$ cat src/rtl/bus_cycle_ctrl.sv
// Bus-cycle controller: terminates fast-region CPU cycles after programmable wait
// states, bridges other cycles to the motherboard on C7M, relays DTACK, times out with BERR.
module bus_cycle_ctrl #(
   parameter int NUM_REGIONS = 2,
   parameter int WS_WIDTH    = 3,
   parameter int SYNC_STAGES = 2,
   parameter int MB_TIMEOUT  = 1024
) (
   input  logic                            CLKCPU,
   input  logic                            RESET,
   input  logic                            C7M,
   input  logic                            AS_CPU_n,
   input  logic                            RW_n,
   input  logic                            BR_68SEC000_n,
   input  logic [NUM_REGIONS-1:0]          REGION_HIT,
   input  logic [NUM_REGIONS*WS_WIDTH-1:0] REGION_WS,
   input  logic                            DTACK_MB_n,
   output logic                            AS_MB_n,
   output logic                            DTACK_CPU_n,
   output logic                            BERR_n,
   output logic                            BUSY
);

   localparam int TO_W = (MB_TIMEOUT > 0) ? $clog2(MB_TIMEOUT + 1) : 1;
   localparam logic [TO_W-1:0] TO_LIMIT = TO_W'(MB_TIMEOUT);
   localparam logic [TO_W-1:0] TO_MAX   = {TO_W{1'b1}};
   localparam logic            TO_EN    = (MB_TIMEOUT != 0);

   typedef enum logic [2:0] {
      S_IDLE      = 3'd0,
      S_FAST      = 3'd1,
      S_MB_ARM    = 3'd2,
      S_MB_ASSERT = 3'd3,
      S_TERM      = 3'd4
   } state_t;

   state_t                  r_state;
   logic [WS_WIDTH-1:0]     r_ws_cnt;
   logic [TO_W-1:0]         r_to_cnt;
   logic                    r_as_mb_n;
   logic                    r_dtack_n;
   logic                    r_berr_n;
   logic [SYNC_STAGES-1:0]  r_c7m_sync;
   logic                    r_c7m_prev;
   logic [SYNC_STAGES-1:0]  r_dtack_sync;

   logic                    w_c7m_rise;
   logic                    w_dtack_mb_n;
   logic                    w_any_hit;
   logic [WS_WIDTH-1:0]     w_hit_ws;
   logic [TO_W-1:0]         w_to_next;
   logic                    w_unused;

   assign w_unused     = RW_n;
   assign w_c7m_rise   = r_c7m_sync[SYNC_STAGES-1] & ~r_c7m_prev;
   assign w_dtack_mb_n = r_dtack_sync[SYNC_STAGES-1];
   assign w_to_next    = (r_to_cnt == TO_MAX) ? r_to_cnt : r_to_cnt + TO_W'(1);

   assign AS_MB_n     = r_as_mb_n;
   assign DTACK_CPU_n = r_dtack_n;
   assign BERR_n      = r_berr_n;
   assign BUSY        = (r_state != S_IDLE);

   // Wait-state field of the lowest-index hit region (scan high to low so low wins)
   always_comb begin
      w_any_hit = |REGION_HIT;
      w_hit_ws  = '0;
      for (int i = NUM_REGIONS - 1; i >= 0; i--) begin
         w_hit_ws = REGION_HIT[i] ? REGION_WS[i*WS_WIDTH +: WS_WIDTH] : w_hit_ws;
      end
   end

   // Synchronisers for the asynchronous motherboard clock and DTACK
   always_ff @(posedge CLKCPU or posedge RESET) begin
      if (RESET) begin
         r_c7m_sync   <= '0;
         r_c7m_prev   <= 1'b0;
         r_dtack_sync <= '1;
      end else begin
         r_c7m_sync   <= {r_c7m_sync[SYNC_STAGES-2:0], C7M};
         r_c7m_prev   <= r_c7m_sync[SYNC_STAGES-1];
         r_dtack_sync <= {r_dtack_sync[SYNC_STAGES-2:0], DTACK_MB_n};
      end
   end

   // Cycle FSM with registered bus outputs
   always_ff @(posedge CLKCPU or posedge RESET) begin
      if (RESET) begin
         r_state   <= S_IDLE;
         r_ws_cnt  <= '0;
         r_to_cnt  <= '0;
         r_as_mb_n <= 1'b1;
         r_dtack_n <= 1'b1;
         r_berr_n  <= 1'b1;
      end else begin
         case (r_state)
            S_IDLE: begin
               r_as_mb_n <= 1'b1;
               r_dtack_n <= 1'b1;
               r_berr_n  <= 1'b1;
               if (!AS_CPU_n && BR_68SEC000_n) begin
                  if (w_any_hit) begin
                     r_state  <= S_FAST;
                     r_ws_cnt <= w_hit_ws;
                  end else begin
                     r_state <= S_MB_ARM;
                  end
               end else begin
                  r_state <= S_IDLE;
               end
            end
            S_FAST: begin
               if (AS_CPU_n) begin
                  r_state <= S_IDLE;
               end else if (r_ws_cnt == '0) begin
                  r_dtack_n <= 1'b0;
                  r_state   <= S_TERM;
               end else begin
                  r_ws_cnt <= r_ws_cnt - WS_WIDTH'(1);
               end
            end
            S_MB_ARM: begin
               if (AS_CPU_n) begin
                  r_state <= S_IDLE;
               end else if (w_c7m_rise) begin
                  r_as_mb_n <= 1'b0;
                  r_to_cnt  <= '0;
                  r_state   <= S_MB_ASSERT;
               end else begin
                  r_state <= S_MB_ARM;
               end
            end
            S_MB_ASSERT: begin
               if (AS_CPU_n) begin
                  r_as_mb_n <= 1'b1;
                  r_state   <= S_IDLE;
               end else if (w_c7m_rise) begin
                  // The arming edge resets the count; each later C7M rise adds one
                  r_to_cnt <= w_to_next;
                  if (!w_dtack_mb_n) begin
                     r_dtack_n <= 1'b0;
                     r_state   <= S_TERM;
                  end else if (TO_EN && (w_to_next == TO_LIMIT)) begin
                     r_berr_n <= 1'b0;
                     r_state  <= S_TERM;
                  end else begin
                     r_state <= S_MB_ASSERT;
                  end
               end else begin
                  r_state <= S_MB_ASSERT;
               end
            end
            S_TERM: begin
               if (AS_CPU_n) begin
                  r_as_mb_n <= 1'b1;
                  r_dtack_n <= 1'b1;
                  r_berr_n  <= 1'b1;
                  r_state   <= S_IDLE;
               end else begin
                  r_state <= S_TERM;
               end
            end
            default: begin
               r_as_mb_n <= 1'b1;
               r_dtack_n <= 1'b1;
               r_berr_n  <= 1'b1;
               r_state   <= S_IDLE;
            end
         endcase
      end
   end

endmodule

$ cat config.mk
export PLATFORM = ihp-sg13g2
export DESIGN_NAME = bus_cycle_ctrl
export DESIGN_NICKNAME = d
export VERILOG_FILES = /design/src/rtl/bus_cycle_ctrl.sv
export SDC_FILE = /design/constraint.sdc
export NUM_CORES = 1
export LEC_CHECK = 0
export ABC_CLOCK_PERIOD_IN_PS = 1500
export BUFFER_PORTS_ARGS = -buffer_cell sg13g2_buf_4
export CORE_ASPECT_RATIO = 1.1
export CORE_MARGIN = 24
export CORE_UTILIZATION = 40
export DETAILED_ROUTE_END_ITERATION = 12
export PLACE_DENSITY = 0.58
export SLEW_MARGIN = 15
export SYNTH_ARGS = -nofsm -noshare
export SYNTH_HDL_FRONTEND = slang
export SYNTH_SLANG_ARGS = --single-unit
$ cat constraint.sdc
create_clock -name CLKCPU -period 1.5 [get_ports CLKCPU]
set_input_delay 0.15 -clock CLKCPU [delete_from_list [all_inputs] [get_ports CLKCPU]]
set_output_delay 0.15 -clock CLKCPU [all_outputs]
set_load 0.01 [all_outputs]
$ cat ihp-sg13g2_excerpts/config.mk
# Excerpt of ihp-sg13g2/config.mk
# The design's config.mk overrides what is set with ?=.
export DONT_USE_CELLS += \
sg13g2_lgcp_1 \
sg13g2_sighold \
sg13g2_slgcp_1 \
sg13g2_dfrbp_2
export IO_PLACER_V ?= Metal2
export IO_PLACER_H ?= Metal3
export MIN_ROUTING_LAYER    ?= Metal2
export MAX_ROUTING_LAYER    ?= Metal5
$ cat ihp-sg13g2_excerpts/tech.lef
# Excerpt of ihp-sg13g2/lef/sg13g2_tech.lef
LAYER Metal1
  TYPE ROUTING ;
  DIRECTION HORIZONTAL ;
  PITCH 0.42 ;
  WIDTH 0.16 ;
END Metal1
LAYER Metal2
  TYPE ROUTING ;
  DIRECTION VERTICAL ;
  PITCH 0.48 ;
  WIDTH 0.20 ;
END Metal2
LAYER Metal3
  TYPE ROUTING ;
  DIRECTION HORIZONTAL ;
  PITCH 0.42 ;
  WIDTH 0.20 ;
END Metal3
LAYER Metal4
  TYPE ROUTING ;
  DIRECTION VERTICAL ;
  PITCH 0.48 ;
  WIDTH 0.20 ;
END Metal4
LAYER Metal5
  TYPE ROUTING ;
  DIRECTION HORIZONTAL ;
  PITCH 0.42 ;
  WIDTH 0.20 ;
END Metal5
# Excerpt of ihp-sg13g2/lef/sg13g2_stdcell.lef
SITE CoreSite
  CLASS CORE ;
  SIZE 0.48 BY 3.78 ;
END CoreSite
$ cat ihp-sg13g2_excerpts/setRC.tcl
# Excerpt of ihp-sg13g2/setRC.tcl
# kohm/um and pF/um, for estimates until the routed wires are extracted.
set_layer_rc -layer Metal2 -resistance 2.53519E-03 -capacitance 1.69121E-04
set_layer_rc -layer Metal3 -resistance 1.54329E-03 -capacitance 1.82832E-04
set_layer_rc -layer Metal4 -resistance 6.31424E-04 -capacitance 1.66454E-04
set_layer_rc -layer Metal5 -resistance 6.84051E-04 -capacitance 8.57431E-05
set_wire_rc -signal -resistance 2.07259E-03 -capacitance 1.73072E-04
set_wire_rc -clock -resistance 2.48603E-03 -capacitance 1.44812E-04
$ cat ihp-sg13g2_excerpts/cells.lib
/* An excerpt, not the whole library; the values are those that the flow read. It holds, for a
   selection of cell families, the type with the most total area after synthesis (run 1). It also
   covers part of the worst setup path after layout (run 1). Delay tables are given for some arcs of
   that path, cut to the rows and columns near its slews and loads. Of an arc's conditions, only
   those that set its delay on the path are kept. Further tables are examples, with their first few
   index points only. Everything else is left out. */
/* ihp-sg13g2/lib/sg13g2_stdcell_typ_1p20V_25C.lib */
library (sg13g2_stdcell_typ_1p20V_25C) {
  delay_model : table_lookup;
  capacitive_load_unit (1,pf);
  leakage_power_unit : "1pW";
  time_unit : "1ns";
  voltage_unit : "1V";
  input_threshold_pct_fall : 50;
  input_threshold_pct_rise : 50;
  nom_temperature : 25;
  nom_voltage : 1.2;
  output_threshold_pct_fall : 50;
  output_threshold_pct_rise : 50;
  slew_lower_threshold_pct_fall : 20;
  slew_lower_threshold_pct_rise : 20;
  slew_upper_threshold_pct_fall : 80;
  slew_upper_threshold_pct_rise : 80;
  operating_conditions (sg13g2_stdcell_typ_1p20V_25C) {
    process : 1;
    temperature : 25;
    voltage : 1.2;
  }
  power_lut_template (POWER_7x7ds1) {
    variable_1 : input_transition_time;
    variable_2 : total_output_net_capacitance;
  }
  lu_table_template (TIMING_DELAY_7x7ds1) {
    variable_1 : input_net_transition;
    variable_2 : total_output_net_capacitance;
  }
  power_lut_template (passive_POWER_7x1ds1) {
    variable_1 : input_transition_time;
  }
  cell (sg13g2_a21oi_1) {
    area : 9.072;
    cell_leakage_power : 114.477;
    pin (Y) {
      direction : "output";
      function : "!((A1*A2)+B1)";
      max_capacitance : 0.3;
      internal_power () {
        related_pin : "B1";
        rise_power (POWER_7x7ds1) {
          index_1 ("0.0186, 0.0966, 0.174");
          index_2 ("0.001, 0.0234");
          values ( \
            "0.00220478, 0.00264468", \
            "0.00214634, 0.00240001", \
            "0.00229774, 0.00232475" \
          );
        }
      }
    }
    pin (A1) {
      direction : "input";
      capacitance : 0.00301392;
    }
    pin (A2) {
      direction : "input";
      capacitance : 0.00304949;
    }
    pin (B1) {
      direction : "input";
      capacitance : 0.00287829;
    }
  }
  cell (sg13g2_a22oi_1) {
    area : 10.8486;
    pin (Y) {
      direction : "output";
      function : "!((A1*A2)+(B1*B2))";
      max_capacitance : 0.3;
      timing () {
        related_pin : "B1";
        timing_sense : negative_unate;
        timing_type : combinational;
        when : "(A1 * !A2)";
        cell_rise (TIMING_DELAY_7x7ds1) {
          index_1 ("0.0186, 0.0966");
          index_2 ("0.001, 0.0234, 0.039");
          values ( \
            "0.0570122, 0.189285, 0.279486", \
            "0.0875936, 0.225227, 0.315707" \
          );
        }
      }
    }
    pin (A1) {
      direction : "input";
      capacitance : 0.00310361;
    }
    pin (A2) {
      direction : "input";
      capacitance : 0.00309569;
    }
    pin (B1) {
      direction : "input";
      capacitance : 0.00303787;
    }
    pin (B2) {
      direction : "input";
      capacitance : 0.00301539;
    }
  }
  cell (sg13g2_and3_1) {
    area : 12.7008;
    pin (X) {
      direction : "output";
      function : "(A*B*C)";
      max_capacitance : 0.3;
      timing () {
        related_pin : "C";
        timing_sense : positive_unate;
        timing_type : combinational;
        cell_rise (TIMING_DELAY_7x7ds1) {
          index_1 ("0.174, 0.3294, 0.6408");
          index_2 ("0.0234, 0.039");
          values ( \
            "0.230248, 0.274508", \
            "0.264937, 0.309197", \
            "0.31692, 0.361601" \
          );
        }
      }
    }
    pin (A) {
      direction : "input";
      capacitance : 0.00253572;
    }
    pin (B) {
      direction : "input";
      capacitance : 0.00251441;
    }
    pin (C) {
      direction : "input";
      capacitance : 0.00252248;
    }
  }
  cell (sg13g2_buf_1) {
    area : 7.2576;
    pin (X) {
      direction : "output";
      function : "A";
      max_capacitance : 0.3;
      timing () {
        related_pin : "A";
        timing_sense : positive_unate;
        timing_type : combinational;
        cell_rise (TIMING_DELAY_7x7ds1) {
          index_1 ("0.0966, 0.174");
          index_2 ("0.0234, 0.039, 0.0648");
          values ( \
            "0.149228, 0.192875, 0.26469", \
            "0.170779, 0.214343, 0.286279" \
          );
        }
      }
    }
    pin (A) {
      direction : "input";
      capacitance : 0.00226339;
    }
  }
  cell (sg13g2_dfrbpq_1) {
    area : 48.9888;
    cell_leakage_power : 510.516;
    pin (Q) {
      direction : "output";
      function : "IQ";
      max_capacitance : 0.3;
      timing () {
        related_pin : "CLK";
        timing_sense : non_unate;
        timing_type : rising_edge;
        cell_fall (TIMING_DELAY_7x7ds1) {
          index_1 ("0.0186, 0.0966, 0.174");
          index_2 ("0.0234, 0.039, 0.0648");
          values ( \
            "0.209118, 0.243731, 0.300859", \
            "0.246853, 0.281603, 0.338701", \
            "0.272107, 0.306819, 0.363899" \
          );
        }
      }
    }
    pin (CLK) {
      direction : "input";
      capacitance : 0.00276968;
      internal_power () {
        rise_power (passive_POWER_7x1ds1) {
          index_1 ("0.0186, 0.0966, 0.174");
          values ( \
            "0.0110468, 0.0106605, 0.0106869" \
          );
        }
      }
    }
    pin (D) {
      direction : "input";
      capacitance : 0.00141962;
    }
    pin (RESET_B) {
      direction : "input";
      capacitance : 0.00508666;
    }
    ff (IQ,IQN) {
      clear : "RESET_B'";
      clocked_on : "CLK";
      next_state : "D";
    }
  }
  cell (sg13g2_nand3_1) {
    area : 9.072;
    pin (Y) {
      direction : "output";
      function : "!(A*B*C)";
      max_capacitance : 0.3;
      timing () {
        related_pin : "B";
        timing_sense : negative_unate;
        timing_type : combinational;
        cell_fall (TIMING_DELAY_7x7ds1) {
          index_1 ("0.0966, 0.174");
          index_2 ("0.001, 0.0234, 0.039");
          values ( \
            "0.0793009, 0.223065, 0.316535", \
            "0.0964369, 0.254611, 0.349713" \
          );
        }
      }
    }
    pin (A) {
      direction : "input";
      capacitance : 0.00287977;
    }
    pin (B) {
      direction : "input";
      capacitance : 0.00300949;
    }
    pin (C) {
      direction : "input";
      capacitance : 0.00297917;
    }
  }
  cell (sg13g2_nor2_1) {
    area : 7.2576;
    pin (Y) {
      direction : "output";
      function : "!(A+B)";
      max_capacitance : 0.3;
      timing () {
        related_pin : "B";
        timing_sense : negative_unate;
        timing_type : combinational;
        cell_rise (TIMING_DELAY_7x7ds1) {
          index_1 ("0.0186, 0.0966, 0.174");
          index_2 ("0.001, 0.0234, 0.039");
          values ( \
            "0.0354437, 0.167884, 0.257977", \
            "0.0583183, 0.203188, 0.293381", \
            "0.0706742, 0.236449, 0.327929" \
          );
        }
      }
    }
    pin (A) {
      direction : "input";
      capacitance : 0.00304068;
    }
    pin (B) {
      direction : "input";
      capacitance : 0.00291906;
    }
  }
  cell (sg13g2_o21ai_1) {
    area : 9.072;
    cell_leakage_power : 126.64;
    pin (Y) {
      direction : "output";
      function : "!((A1+A2)*B1)";
      max_capacitance : 0.3;
    }
    pin (A1) {
      direction : "input";
      capacitance : 0.00337155;
    }
    pin (A2) {
      direction : "input";
      capacitance : 0.0033406;
    }
    pin (B1) {
      direction : "input";
      capacitance : 0.00320963;
    }
  }
}
# == Cells and area after synthesis (run 1), for the excerpt's cell types ==
# synth_cell_usage
cell,count,total_area_um2
dfrbpq_1,25,1224.7
a21oi_1,17,154.2
o21ai_1,17,154.2
nor2_1,16,116.1
nand3_1,10,90.7
a22oi_1,7,75.9
and3_1,1,12.7
buf_1,1,7.3
other types (20),67,638.7
all cells,161,2474.6

# == Cell delays on the worst setup path of the routed design (run 1) ==
# With extracted wires. A load is pins plus wire; the timer also models wire resistance, so a delay can differ from the table's value at that load.
# layout_path_start
kind,register to register
launch_clk_at_ns,0.1900
# layout_path_arcs
cell,pins,edges,wire_delay_in_ns,input_transition_ns,output_load_pF,arc_delay_ns
dfrbpq_1,CLK -> Q,rise -> fall,0.0000,0.0501,0.0355,0.2509
nor2_1,B -> Y,fall -> rise,0.0006,0.1140,0.0191,0.1815
and3_1,C -> X,rise -> rise,0.0003,0.1800,0.0270,0.2416
buf_1,A -> X,rise -> rise,0.0001,0.1215,0.0365,0.1924
nand3_1,B -> Y,rise -> fall,0.0010,0.1546,0.0040,0.1126
a22oi_1,B1 -> Y,fall -> rise,0.0000,0.0718,0.0040,0.0963
# layout_path_end
t_arrival_ns,1.2673
required_time_ns,1.5558
slack_ns,0.2884

==> results of run 1 <==
final cells by class:
cell class | instances | share of cell area, %
multi-input combinational | 115 | 39.3
inverter | 16 | 3.09
clock buffer | 5 | 2.57
sequential | 25 | 43.4
clock inverter | 3 | 0.579
timing repair buffer | 26 | 11.1
cells in the final DEF, fill, tap and decap left out, types with 3 or more instances in the layout:
cell	Yosys	routed
a21o_1	4	4
a21oi_1	17	17
a22oi_1	7	7
and2_1	3	3
buf_1	1	9
buf_4	2	22
dfrbpq_1	25	25
inv_1	16	19
nand2_1	8	8
nand2b_1	5	5
nand3_1	10	10
nand4_1	3	3
nor2_1	16	16
nor3_1	5	5
o21ai_1	17	17
or2_1	3	3
power breakdown:
part | total, mW | internal [mW] | switching [mW]
clock network | 0.267 | 0.129 | 0.138
registers | 1.13 | 1.06 | 0.0694
logic | 0.291 | 0.134 | 0.156
cell families (layout without fill, tap and decap cells):
kind of cell	after synthesis	count (layout)	share of synthesized area (%)
AND/OR/NAND/NOR	69	69	26.6
flip-flops	25	25	49.5
buffers and inverters	21	50	5.72
XOR/XNOR	1	1	0.587
AO/OA/AOI/OAI	45	45	17.6
worst reg2reg max path: stages (launching register included):
cell	delay [ns]
dfrbpq_1	0.25
nor2_1	0.18
and3_1	0.24
buf_1	0.19
nand3_1	0.11
a22oi_1	0.10
routing by layer:
| layer | vias to the layer above | global-route usage [%] | routed length (um) |
|---|---|---|---|
| Metal5 | - | 0 | 0 |
| Metal4 | 0 | 0 | 63 |
| Metal3 | 20 | 6.36 | 1980 |
| Metal2 | 563 | 9.19 | 2140 |
| Metal1 | 640 | - | - |
how the worst max path moves through the flow:
| stage | from | endpoint | slack, ns | depth (start not counted) |
|---|---|---|---|---|
| floorplan | r_to_cnt[0] | r_to_cnt[8] | 0.53 | 5 |
| global placement | r_state[2] | r_to_cnt[4] | 0.35 | 5 |
| detailed placement | r_to_cnt[3] | r_state[0] | 0.30 | 5 |
| CTS | r_to_cnt[3] | r_state[0] | 0.30 | 5 |
| global route | r_state[2] | r_to_cnt[4] | 0.15 | 5 |
| finish | r_state[2] | r_to_cnt[4] | 0.29 | 5 |
flip-flops by register name (all words and copies together), names as in the netlist:
register      cells
r_to_cnt         11
r_state           3
r_ws_cnt          3
r_c7m_sync        2
r_dtack_sync      2
AS_MB_n           1
BERR_n            1
DTACK_CPU_n       1
r_c7m_prev        1
metrics by stage:
stage | hold WS [ns] | area, um^2
after CTS | 0.0410 | 2820
after global routing | 0.0314 | 2820
after global placement | 0.184 | 2730
final | 0.0472 | 2820
after floorplan | 0.182 | 2470
after detailed placement | 0.186 | 2730
==> results.py, run 1 <==
metrics = {
    "floorplanning": {
        "start_util_pct": 41.6,
        "rows": 21,
        "core_um2": 5940,
        "fp.dieH_um": 130,
        "die-area_um2": 16100,
        "taps": 0,
        "die_x_um": 123,
        "io_pins": 19,
    },
    "cts": {
        "cts_hold_buf": 0,
        "cts_buffers": 5,
        "ctsRootBufferMaster": "buf_4",
        "cts_tree": "built",
        "clk_latency_ns": 0.19,
        "cts_setup_buffers": 0,
        "clockBufferDepth": 2,
        "cts.sinks": 25,
        "cts_resized": 0,
        "htreeDepth": 2,
        "cts.clk_slew.worst_paths_ns": 0.05,
    },
    "finish": {
        "drive_above_1_share_pct": 14.2,
        "area_growth_pct": 14.0,
        "final_cells": 190,
        "fillers": 362,
        "nets": 204,
        "antenna_cells": 0,
        "utilization_pct": 47.5,
        "multiInputGateArea_um2": 1110,
        "seqCellArea_um2": 1220,
    },
    "worst_setup_path": {
        "cp-start-kind": "register",
        "rr_worst_depth": 5,
        "r2r_start": "r_state[2]",
        "cp_slowest_stage_delay_ns": 0.25,
        "r2r-end": "r_to_cnt[4]",
        "critical_path_buf_inv_count": 1,
        "crit_chain": "nor2_1 -> and3_1 -> buf_1 -> nand3_1 -> a22oi_1",
        "crit_type": "register to register",
        "required_ns": 1.56,
        "critPathMaxFanout": 8,
        "end_kind": "register",
        "cp_data_arrival_time_ns": 1.27,
        "reg2reg_setup_slack_ns": 0.29,
        "cpMaxStageDelayCell": "dfrbpq_1",
        "crit_family": "simple AND/OR/NAND/NOR gates",
    },
    "detailed_routing": {
        "drtPass1Iterations": 4,
        "routed_wl_um": 4180,
        "via_per_inst": 6.44,
        "wire_per_inst_um": 22.0,
        "drc": 0,
        "ant_nets": 0,
        "drtIter0Drc": 49,
        "vias": 1223,
    },
    "sta": {
        "tns_ns": 0,
        "setup_viol": 0,
        "skew_ns": 0.00616,
        "setup_slack_ns": 0.288,
        "rsz0062_at_grt": "no",
        "fmax_mhz": 825,
        "min_period_over_period_pct": 80.8,
        "slew_violations": 0,
        "fin_crit_ns": 1.21,
        "tightest_slew_ns": 0.307,
        "slew_headroom_pct": 87.8,
        "final_hold_viol_count": 0,
        "drv_fanout": 0,
    },
    "job": {
        "drv_cap": 0,
    },
    "synthesis": {
        "synth_warnings": 1,
        "netlist_area_um2": 2470,
        "synth_seq_area_share_pct": 49.5,
        "synth_area_leader_cell": "dfrbpq_1",
        "synth_cells": 161,
        "ys_types": 28,
        "yosys-top-cells-area": "dfrbpq_1, a21oi_1, o21ai_1",
        "synth_top_area_share_pct": 49.5,
        "postSynthAreaPerCell_um2": 15.4,
        "synthFlopType": "dfrbpq_1",
        "synth_seq_cells": 25,
        "synth.most_common_cell": "dfrbpq_1",
        "yosys-top-cells-count": "dfrbpq_1, a21oi_1, o21ai_1",
        "syn-num-nets": 176,
    },
    "placement": {
        "dp.cells": 182,
        "detailedPlacementHpwl_um": 3380,
        "gp_congestion": 0.485,
        "pre_cts_slack_ns": 0.304,
        "portBuffers": 17,
    },
    "global_route": {
        "grt_pass1_wl_um": 7130,
        "grt_pass1_vias": 1266,
        "antenna_found_initial": 0,
        "grt_max_degree": 9,
        "grtUsageTotal_pct": 3.81,
        "overflow": 0,
    },
    "run_status": {
        "status": "finished, final reports clean",
    },
    "power_and_ir_drop": {
        "p_total_mw": 1.68,
        "vdd_drop_max_mv": 4.70,
        "powerDensity_nw_per_um2": 597,
        "p_leak_nw": 205,
    },
    "worst_hold_path": {
        "whs_path_depth": 1,
        "min-delay-start": "C7M",
        "worstHoldEndpoint": "r_c7m_sync[0]",
        "hold_class": "input pin to register",
    },
}
Power figures use the tool's default switching activity.
==> run 2, diff against run 1 <==
Settings changed: ABC_CLOCK_PERIOD_IN_PS 1500 to 1210.
Clock period 1.5 ns to 1.21 ns, I/O delays scaled along.
==> results.py, run 2 (synthesis results as in run 1) <==
metrics = {
    "run_status": {
        "status": "finished, final reports clean",
    },
    "cts": {
        "clockBufferDepth": 2,
        "clk_latency_ns": 0.20,
        "cts_buffers": 5,
        "cts.sinks": 25,
        "cts.clk_slew.worst_paths_ns": 0.05,
        "cts_resized": 0,
        "ctsRootBufferMaster": "buf_4",
        "htreeDepth": 2,
        "cts_tree": "built",
    },
    "placement": {
        "portBuffers": 17,
        "placed_area_um2": 2790,
        "detailedPlacementHpwl_um": 3520,
        "gp_congestion": 0.486,
        "dp.cells": 190,
    },
    "worst_hold_path": {
        "min-delay-start": "DTACK_MB_n",
        "whs_path_depth": 2,
        "worstHoldEndpoint": "r_dtack_sync[0]",
        "hold_class": "input pin to register",
    },
    "finish": {
        "antenna_cells": 0,
        "drive_above_1_share_pct": 14.5,
        "fillers": 353,
        "largest_reg_flops": 11,
        "fin_area_um2": 2910,
        "layout_commonest_cell": "dfrbpq_1",
        "utilization_pct": 49.0,
        "regMostFlops": "r_to_cnt",
        "layout_common_cells": "dfrbpq_1, buf_4, inv_1, o21ai_1, a21oi_1",
        "reg_top3": "r_to_cnt (11), r_state (3), r_ws_cnt (3)",
        "area_growth_pct": 17.7,
        "nets": 214,
        "final_cells": 200,
    },
    "worst_setup_path": {
        "required_ns": 1.29,
        "cp-start-kind": "register",
        "reg2reg_setup_slack_ns": 0.09,
        "end_kind": "register",
        "cp_data_arrival_time_ns": 1.20,
        "critPathMaxFanout": 5,
        "crit_type": "register to register",
        "rr_worst_depth": 5,
        "r2r-end": "r_state[0]",
        "r2r_start": "r_to_cnt[8]",
    },
    "global_route": {
        "grt_pass1_wl_um": 7260,
        "overflow": 0,
        "use_metal4_pct": 0.142,
        "busiest_layer": "Metal2",
        "grt_max_degree": 9,
        "grt_pass1_vias": 1233,
        "grt_util_metal3_pct": 6.67,
        "grtUsageTotal_pct": 3.96,
        "antenna_found_initial": 0,
        "metal2_usage_pct": 9.34,
    },
    "power_and_ir_drop": {
        "powerDensity_nw_per_um2": 727,
        "p_leak_nw": 202,
        "vdd_drop_max_mv": 6.93,
    },
    "sta": {
        "slew_violations": 0,
        "slew_headroom_pct": 89.9,
        "fin_crit_ns": 1.12,
        "rsz0062_at_grt": "no",
        "setup_viol": 0,
        "tns_ns": 0,
        "fmax_mhz": 892,
        "drv_fanout": 0,
        "final_hold_viol_count": 0,
        "min_period_over_period_pct": 92.7,
        "skew_ns": 0.00572,
        "tightest_slew_ns": 0.253,
    },
    "detailed_routing": {
        "vias": 1272,
        "wire_per_inst_um": 22.5,
        "drc": 0,
        "drtIter0Drc": 39,
        "via_per_inst": 6.36,
        "ant_nets": 0,
        "routed_wl_um": 4500,
        "drtPass1Iterations": 4,
    },
    "floorplanning": {
        "taps": 0,
        "fp.dieH_um": 130,
        "start_util_pct": 41.6,
        "rows": 21,
        "die-area_um2": 16100,
        "core_um2": 5940,
        "io_pins": 19,
        "die_x_um": 123,
    },
    "job": {
        "drv_cap": 0,
    },
}
==> run 2: worst max path at each step <==
stage | startpoint | end | depth (start not counted)
final | r_to_cnt[8] | r_state[0] | 5
after detailed placement | r_to_cnt[0] | r_to_cnt[8] | 5
after floorplan | r_to_cnt[0] | r_to_cnt[8] | 5
after global placement | r_to_cnt[8] | r_state[0] | 5
after global routing | r_to_cnt[8] | r_state[0] | 5
after CTS | r_to_cnt[0] | r_to_cnt[9] | 5
==> run 2: what timing repair did <==
action	4_1_cts	5_1_grt
hold buffers	0	1
endpoints found under the setup margin	0	2
hold endpoints to repair	0	1
setup buffers	0	1
==> run 2: through the flow <==
step	hold slack, ns	total power [mW]	worst slack (ns)
floorplan	0.153	1.64	0.242
global placement	0.185	1.77	0.118
detailed placement	0.188	1.78	0.0796
CTS	0.00649	2.12	0.0751
global route	0.0321	2.22	0.0243
finish	0.0383	2.12	0.0887
==> run 2: area by class of cell <==
class / instances / area (um^2) / share of cell area [%]
Clock buffer: 5 / 72.6 / 2.49
Clock inverter: 3 / 16.3 / 0.561
Inverter: 16 / 87.1 / 2.99
Multi-Input combinational cell: 115 / 1110 / 38.1
Sequential cell: 25 / 1220 / 42.1
Timing Repair Buffer: 36 / 403 / 13.8
==> run 2: critical path: stages, from the launching register on <==
cell and delay [ns]:
dfrbpq_1 0.23, and4_1 0.19, nand2b_1 0.10, nor4_1 0.26, or3_1 0.15, o21ai_1 0.07
==> run 2: power breakdown <==
group | total (mW) | internal [mW] | switching (mW)
Sequential | 1.39 | 1.31 | 0.0828
Combinational | 0.382 | 0.174 | 0.209
Clock | 0.342 | 0.160 | 0.182
==> run 2: metal layers <==
metal / wire length (um) / vias up
Metal4: 150 / 0
Metal3: 2060 / 31
Metal2: 2290 / 586
Metal5: 0 / -
Metal1: - / 655
